===== src/rtl/rf_xfer_seq.sv =====
// rf_xfer_seq: sequences 6502 register transfers and optional N/Z update over the
// single register-file port, serving idle-time debug reads.
module rf_xfer_seq #(
    parameter int NUM_REGS = 5,
    parameter int P_ID     = 4,
    parameter int N_BIT    = 7,
    parameter int Z_BIT    = 1
) (
    input  logic        clk_i,
    input  logic        rstn_i,
    input  logic        req_valid_i,
    output logic        req_ready_o,
    input  logic [2:0]  req_src_i,
    input  logic [2:0]  req_dst_i,
    input  logic        req_flags_i,
    output logic        done_o,
    output logic        err_o,
    output logic [7:0]  done_data_o,
    input  logic        dbg_valid_i,
    input  logic [2:0]  dbg_addr_i,
    output logic        dbg_ack_o,
    output logic [7:0]  dbg_data_o,
    output logic [2:0]  rf_addr_o,
    output logic        rf_we_o,
    output logic [15:0] rf_wdata_o,
    input  logic [15:0] rf_rdata_i
);
    localparam logic [2:0] NR  = 3'(NUM_REGS);
    localparam logic [2:0] PID = 3'(P_ID);

    typedef enum logic [2:0] {IDLE, RD_SRC, WR_DST, RD_P, WR_P, DONE, ERR} state_t;

    state_t     state;
    logic [2:0] src, dst;
    logic       flags;
    logic [7:0] tmp, pv, pnew;
    logic       hs;
    logic       rdata_unused;

    assign rdata_unused = ^rf_rdata_i[15:8];
    assign hs = req_valid_i && req_ready_o;

    always_comb begin
        pnew = pv;
        pnew[N_BIT] = tmp[7];
        pnew[Z_BIT] = (tmp == 8'h00);
    end

    // Debug reads only borrow the port in IDLE when no transfer is being accepted
    assign dbg_ack_o  = (state == IDLE) && dbg_valid_i && !hs;
    assign dbg_data_o = (dbg_ack_o && dbg_addr_i < NR) ? rf_rdata_i[7:0] : 8'h00;
    assign rf_we_o    = (state == WR_DST) || (state == WR_P);
    assign rf_wdata_o = (state == WR_DST) ? {8'h00, tmp} : (state == WR_P) ? {8'h00, pnew} : 16'h0000;
    assign rf_addr_o  = (state == RD_SRC) ? src :
                        (state == WR_DST) ? dst :
                        (state == RD_P || state == WR_P) ? PID :
                        dbg_ack_o ? dbg_addr_i : 3'd0;

    always_ff @(posedge clk_i or negedge rstn_i) begin
        if (!rstn_i) begin
            state       <= IDLE;
            req_ready_o <= 1'b1;
            done_o      <= 1'b0;
            err_o       <= 1'b0;
            done_data_o <= 8'h00;
            src         <= 3'd0;
            dst         <= 3'd0;
            flags       <= 1'b0;
            tmp         <= 8'h00;
            pv          <= 8'h00;
        end else begin
            done_o      <= 1'b0;
            err_o       <= 1'b0;
            done_data_o <= 8'h00;
            case (state)
                IDLE: if (hs) begin
                    src         <= req_src_i;
                    dst         <= req_dst_i;
                    flags       <= req_flags_i && (req_dst_i != PID);
                    req_ready_o <= 1'b0;
                    if (req_src_i >= NR || req_dst_i >= NR) begin
                        state  <= ERR;
                        done_o <= 1'b1;
                        err_o  <= 1'b1;
                    end else begin
                        state <= RD_SRC;
                    end
                end
                RD_SRC: begin
                    tmp   <= rf_rdata_i[7:0];
                    state <= WR_DST;
                end
                WR_DST: if (flags) begin
                    state <= RD_P;
                end else begin
                    state       <= DONE;
                    done_o      <= 1'b1;
                    done_data_o <= tmp;
                end
                RD_P: begin
                    pv    <= rf_rdata_i[7:0];
                    state <= WR_P;
                end
                WR_P: begin
                    state       <= DONE;
                    done_o      <= 1'b1;
                    done_data_o <= tmp;
                end
                default: begin
                    state       <= IDLE;
                    req_ready_o <= 1'b1;
                end
            endcase
        end
    end
endmodule


===== config.mk =====
export PLATFORM = asap7
export DESIGN_NAME = rf_xfer_seq
export DESIGN_NICKNAME = d
export VERILOG_FILES = /design/src/rtl/rf_xfer_seq.sv
export SDC_FILE = /design/constraint.sdc
export NUM_CORES = 1
export LEC_CHECK = 0
export BUFFER_PORTS_ARGS = -buffer_cell BUFx2_ASAP7_75t_R
export CAP_MARGIN = 20
export CORE_MARGIN = 1
export CORE_UTILIZATION = 40
export CORNER = BC
export CTS_BUF_LIST = BUFx8_ASAP7_75t_R
export CTS_CLUSTER_SIZE = 10
export DETAILED_ROUTE_END_ITERATION = 16
export PLACE_DENSITY = 0.77
export SYNTH_ARGS = -nofsm -noshare
export SYNTH_HDL_FRONTEND = slang
export SYNTH_SLANG_ARGS = --single-unit

===== constraint.sdc =====
# times in ps, capacitances in fF
create_clock -name clk_i -period 240 [get_ports clk_i]
set_input_delay 36 -clock clk_i [delete_from_list [all_inputs] [get_ports clk_i]]
set_output_delay 36 -clock clk_i [all_outputs]
set_load 5 [all_outputs]

==> impl_metrics.toml, run 1 <==
[status]
run_status = "finished clean"

[pwr]
share_comb_of_total_power_pct = 51.8
static_leakage_nw = 15.2
internal_power_w = 0.000744
peakVddDrop_mv = 8.22
switching_share_pct = 42.4
power.share.sequential_pct = 34.9
power.clock.fraction_pct = 13.3
netsw_w = 0.000548
power_density_nw_per_um2 = 38000

[place]
dpl_cell_area_um2 = 32.7
place_worst_setup_slack_ps = 24.3
portBuffers = 53
finalWeightedCongestion = 0.547
dp_hpwl_um = 414

[clock_network]
cts_root_buf = "BUFx8_ASAP7_75t_R"
cts_buffers = 5
numClockSinks = 35
ctsHtreeMaxLevel = 2
clock_tree_from_tritoncts = "built"
post_cts_hold_buffer_count = 0
clk-insertion-delay-late_ps = 36
cts.reportedPaths.clkPinSlew_ps = 11
max-clock-path-buffers = 2

[timing]
slew_headroom_pct = 61.9
worst_clock_skew_ps = 2.03
grt_setup_unrepaired = "no"
worstMarginPinSlew_ps = 122
max_freq_ghz = 4.24
finalSetupTns_ps = 0
final.setup.worst_slack_ps = 3.91
finalHoldViolations = 0
timing.final.crit_period_ps = 236
min_period_over_period_pct = 98.4
setup_viol = 0
final_max_slew_viol_count = 0

[min_path]
hold_class = "in2reg"
hold_start = "req_src_i[1]"

[worst_setup_path]
worst_setup_path_start_kind = "register"
worstSetupEndpointType = "output port"
critical_path_cell_list = "AND3x2 -> OA211x2 -> AO222x2 -> BUFx2"
cpMaxStageDelayCell = "DFFASRHQNx1_ASAP7_75t_R"
cp.arrival_ps = 200
rr_startpoint = "state[0]"
crit_start = "state[0]"
worstPathMaxFanout = 6
worst-setup-path-type = "reg2out"
cp_data_required_time_ps = 204
timing.critical_path.slowest_cell_delay_ps = 54

[floorplanning]
fp.dieW_um = 10.1
core_area_um2 = 63.4
starting_density_pct = 41.8
placementRows = 29
dieArea_um2 = 103
die_h_um = 10.1
ios = 70

[layout]
multi_input_area_um2 = 10.7
drive_above_1_share_pct = 33.9
layout-area-overhead-vs-synth_pct = 27.9
finish.net_count = 303
post-route-cell-area_um2 = 33.9
fillerInstances = 370
regArea_um2 = 13.3
antenna_cells = 0

[logic_synthesis]
number_of_storage_elements_in_the_synthesis_netlist = 35
syn_area_um2 = 26.5
yosysSeqAreaShare_pct = 50.0
synth_warnings = 1
avgSynthCellArea_um2 = 0.146
postSynthCellCount = 182
netlist-cell-type-count = 29

[global_routing]
groute.usage.overall_pct = 6.86
global_route_wire_length_before_repair_um = 872
grt_overflow = 0
grt_start_max_net_pins = 36
number_of_global_route_vias_before_repair = 1880

[routing]
drc = 0
wl_per_cell_um = 1.63
routed_via_density = 5.91
drt_pass1_iterations = 4
drt-total-wl_um = 542
antenna_violating_nets_post_route = 0
iteration_0_drc_count_of_the_detailed_router = 38
vias = 1962

[flow_run]
drv.max_cap_violation_count = 0
## routing by layer
metal | wire (µm) | track usage [%] | vias to the layer above
M3 | 267 | 13.2 | 128
M2 | 179 | 13.9 | 1055
M6 | 0 | 0 | 0
M4 | 65 | 3.65 | 38
M5 | 30 | 3.04 | 0
M7 | 0 | 0 | -
M1 | - | - | 741
## cell families after synthesis
group           synth area share (%)
buf+inv                         10.1
other cells                    0.330
compound gates                  18.8
simple gates                    20.8
flops                           50.0
## layout by cell type, fill, tap and decap left out, types with 2 or more instances in the layout
cell type                netlist  routed
AO222x2_ASAP7_75t_R            2       2
BUFx3_ASAP7_75t_R              2       6
AO32x1_ASAP7_75t_R             2       2
OAI21x1_ASAP7_75t_R            2       2
OR3x1_ASAP7_75t_R              6       4
NOR2x1_ASAP7_75t_R            23      23
TIEHIx1_ASAP7_75t_R            1      35
INVx1_ASAP7_75t_R             22      24
AND3x1_ASAP7_75t_R            13      13
OA21x2_ASAP7_75t_R            11      11
TIELOx1_ASAP7_75t_R            1       8
BUFx8_ASAP7_75t_R              0       5
AO21x1_ASAP7_75t_R            15      15
OA211x2_ASAP7_75t_R            1       2
AND2x2_ASAP7_75t_R             3       3
AND4x1_ASAP7_75t_R             3       3
DFFASRHQNx1_ASAP7_75t_R       35      35
OAI22x1_ASAP7_75t_R            6       6
OR4x1_ASAP7_75t_R              2       2
AO21x2_ASAP7_75t_R             3       3
BUFx2_ASAP7_75t_R             10      53
OR3x2_ASAP7_75t_R              0       2
NAND2x1_ASAP7_75t_R            7       7
## synth_stat cells (all sizes together)
| library cell | instances | share of area (%) |
|---|---|---|
| OAI21 | 2 | 0.88 |
| TIEHI | 1 | 0.16 |
| OAI22 | 6 | 3.3 |
| AND2 | 3 | 0.99 |
| AOI21 | 1 | 0.44 |
| AO221 | 1 | 0.60 |
| BUF | 17 | 6.2 |
| OR4 | 2 | 0.77 |
| AO21 | 18 | 6.1 |
| INV | 23 | 3.9 |
| OR3 | 6 | 2.0 |
| AND3 | 15 | 5.4 |
| DFFASRHQN | 35 | 50 |
| OA21 | 11 | 4.2 |
| NOR2 | 24 | 8.1 |
| AO222 | 2 | 1.3 |
| OA211 | 1 | 0.44 |
| AOI211 | 1 | 0.66 |
| TIELO | 1 | 0.16 |
| AO32 | 2 | 0.88 |
| NAND2 | 7 | 2.3 |
| AND4 | 3 | 1.2 |
## through the flow
stage	total power [W]	hold slack, ps	cells	utilization [%]
final	0.00129	13.9	332	53.5
after global routing	0.00133	13.4	332	53.5
after CTS	0.00129	14.3	332	53.5
after detailed placement	0.00111	47.0	322	51.5
after global placement	0.00111	46.9	322	51.5
after floorplan	0.000999	10.2	223	-
## final cells by class
class,instances,share of cell area (%)
sequential,35,39.1
multi-input combinational,106,31.4
tie,43,5.54
clock buffer,5,2.58
timing repair buffer,59,12.9
inverter,23,3.05
tap,58,4.98
clock inverter,3,0.430
## path summary, 6_finish.rpt
kind                                  endpoint  slack, ps  cells after the start
min in group asynchronous                pv[5]         17                      1
worst max register to register        state[1]         53                      5
worst min register to register  done_data_o[1]         47                      1
worst min-delay path                    src[1]         14                      2
max in group asynchronous          req_ready_o        174                      1
worst max-delay path              rf_addr_o[1]          4                      4
## critical path, delay by kind of cell (launching register included)
kind,cells,cell delay [ps]
AOI/OAI and AO/OA,2,65
and+or+nand+nor,1,23
buffers and inverters,1,20
DFF,1,54
## registers in the layout, indices dropped and copies added (netlist names)
register / flops
src: 3
state: 3
flags: 1
req_ready_o: 1
dst: 3
err_o: 1
pv: 6
done_o: 1
tmp: 8
done_data_o: 8
## timing repair
item,4_1_cts,5_1_grt
setup buffers,1,0
setup endpoints to repair,11,0
resized for setup,2,0
## power by group through the flow
stage | sequential (W) | clock (W) | combinational [W]
4_1_cts | 0.000450 | 0.000172 | 0.000672
6_report | 0.000451 | 0.000171 | 0.000669
3_5_place_dp | 0.000454 | 0 | 0.000660
5_1_grt | 0.000456 | 0.000179 | 0.000696
3_3_place_gp | 0.000453 | 0 | 0.000653
2_1_floorplan | 0.000441 | 0 | 0.000558
No activity file was read; power rests on OpenSTA's default activity.
==> inputs of run 2 (changes only) <==
--- a/config.mk
+++ b/config.mk
@@ -7,13 +7,13 @@
 export LEC_CHECK = 0
 export BUFFER_PORTS_ARGS = -buffer_cell BUFx2_ASAP7_75t_R
 export CAP_MARGIN = 20
-export CORE_MARGIN = 1
-export CORE_UTILIZATION = 40
+export CORE_MARGIN = 1.2
+export CORE_UTILIZATION = 53
 export CORNER = BC
 export CTS_BUF_LIST = BUFx8_ASAP7_75t_R
 export CTS_CLUSTER_SIZE = 10
 export DETAILED_ROUTE_END_ITERATION = 16
-export PLACE_DENSITY = 0.77
+export PLACE_DENSITY = 0.94
 export SYNTH_ARGS = -nofsm -noshare
 export SYNTH_HDL_FRONTEND = slang
 export SYNTH_SLANG_ARGS = --single-unit
==> constraint.sdc (replaced) <==
# times in ps, capacitances in fF
create_clock -name clk_i -period 240 [get_ports clk_i]
set_input_delay 24 -clock clk_i [delete_from_list [all_inputs] [get_ports clk_i]]
set_output_delay 24 -clock clk_i [all_outputs]
set_load 5 [all_outputs]
==> impl_metrics.toml, run 2 (synthesis gave the netlist of run 1 again) <==
[timing]
slew_headroom_pct = 65.4
grt_setup_unrepaired = "no"
setup_viol = 0
timing.final.crit_period_ps = 236
finalHoldViolations = 0
worst_clock_skew_ps = 1.80
finalSetupTns_ps = 0
worstMarginPinSlew_ps = 111
final_max_slew_viol_count = 0
max_freq_ghz = 4.24
min_period_over_period_pct = 98.3

[worst_setup_path]
worst-setup-path-type = "reg2out"
worstPathMaxFanout = 12
rr_startpoint = "state[2]"
cp.arrival_ps = 212
crit_start = "state[2]"
worstSetupEndpointType = "output port"
r2r_cells = 5
worst_setup_path_start_kind = "register"
cp_data_required_time_ps = 216

[clock_network]
numClockSinks = 35
clock_tree_from_tritoncts = "built"
max-clock-path-buffers = 2
cts.reportedPaths.clkPinSlew_ps = 11
cts_buffers = 5
ctsHtreeMaxLevel = 2
cts_root_buf = "BUFx8_ASAP7_75t_R"
post_cts_hold_buffer_count = 0
clk-insertion-delay-late_ps = 36

[routing]
wl_per_cell_um = 1.64
vias = 1905
drt_pass1_iterations = 4
drt-total-wl_um = 531
drc = 0
iteration_0_drc_count_of_the_detailed_router = 56
routed_via_density = 5.90
antenna_violating_nets_post_route = 0

[floorplanning]
starting_density_pct = 56.0
ios = 70
fp.dieW_um = 9.48
die_h_um = 9.48
core_area_um2 = 47.4
dieArea_um2 = 89.8
placementRows = 25

[layout]
layout-area-overhead-vs-synth_pct = 27.0
drive_above_1_share_pct = 34.4
antenna_cells = 0
final-instance-count-excl-fill = 323
layout.cells.most_common_list = "BUFx2_ASAP7_75t_R, DFFASRHQNx1_ASAP7_75t_R, TIEHIx1_ASAP7_75t_R"
finish.net_count = 303
multi_input_area_um2 = 10.5
fillerInstances = 249
most_common_cell_after_layout_fill_and_taps_aside = "BUFx2_ASAP7_75t_R"
regArea_um2 = 13.3
largestRegisters = "done_data_o (8), tmp (8), pv (6)"

[flow_run]
drv.max_cap_violation_count = 0

[place]
portBuffers = 53
placed_cells = 312
finalWeightedCongestion = 0.496
dp_hpwl_um = 407

[global_routing]
global_route_wire_length_before_repair_um = 851
groute.usage.overall_pct = 7.51
grt_overflow = 0
number_of_global_route_vias_before_repair = 1855
grt_start_max_net_pins = 36

[min_path]
holdPathStages = 2
hold_class = "in2reg"
hold_start = "req_src_i[0]"

[pwr]
static_leakage_nw = 15.2
peakVddDrop_mv = 8.90
power_density_nw_per_um2 = 38500

[status]
run_status = "finished clean"
[run 2: cell types whose count changed in the layout (fill, tap and decap cells not counted)]
| cell | change |
|---|---|
| OA211x2_ASAP7_75t_R | -1 |
| INVx4_ASAP7_75t_R | +1 |
| INVx2_ASAP7_75t_R | -1 |
| BUFx3_ASAP7_75t_R | +1 |
| INVx1_ASAP7_75t_R | -2 |
| INVx3_ASAP7_75t_R | +1 |
[run 2: what timing repair did]
item	CTS	global route
resized for setup	1	1
setup buffers	0	4
endpoints found under the setup margin	3	8
[run 2: report_power, final]
part	switching (W)	internal, W	total [W]
Clock	0.0000770	0.0000988	0.000176
Combinational	0.000373	0.000297	0.000670
Sequential	0.000102	0.000351	0.000453
Total	0.000552	0.000746	0.00130
[run 2: final cells by class]
type	instances	share of cell area (%)
multi-input combinational	105	31.3
timing repair buffer	60	13.3
tie	43	5.58
clock buffer	5	2.60
inverter	23	3.07
clock inverter	2	0.476
tap	50	4.33
sequential	35	39.4
[run 2: worst paths after layout]
| path | endpoint | slack [ps] |
|---|---|---|
| worst max-delay path | rf_addr_o[1] | 4 |
| worst min-delay path | src[0] | 2 |
| worst max register to register | pv[4] | 49 |
| worst min register to register | done_data_o[1] | 48 |
| max in group asynchronous | req_ready_o | 190 |
| min in group asynchronous | pv[5] | 5 |
[run 2: per-stage QoR]
stage               power [W]  hold slack [ps]  setup slack, ps  area, µm²  utilization (%)
floorplan            0.000999            -1.79             54.0       28.3                -
global placement      0.00110             39.7             37.9       32.3             68.1
detailed placement    0.00110             40.2             37.8       32.3             68.1
CTS                   0.00128             1.86             2.48       33.3             70.3
global route          0.00134             1.22            0.166       33.7             71.1
finish                0.00130             2.00             4.05       33.7             71.1
[run 2: layer usage]
metal / global-route usage (%) / up-vias / wire length [µm]
M3: 14.6 / 152 / 257
M1: - / 737 / -
M2: 15.1 / 978 / 167
M6: 0 / 0 / 0
M7: 0 / - / 0
M4: 4.05 / 38 / 71
M5: 3.20 / 0 / 33
[run 2: critical path, cell delays in order, from the launching register on]
cell	delay [ps]
DFFASRHQNx1_ASAP7_75t_R	54
AND3x2_ASAP7_75t_R	24
OA211x2_ASAP7_75t_R	40
AO222x2_ASAP7_75t_R	34
BUFx2_ASAP7_75t_R	20
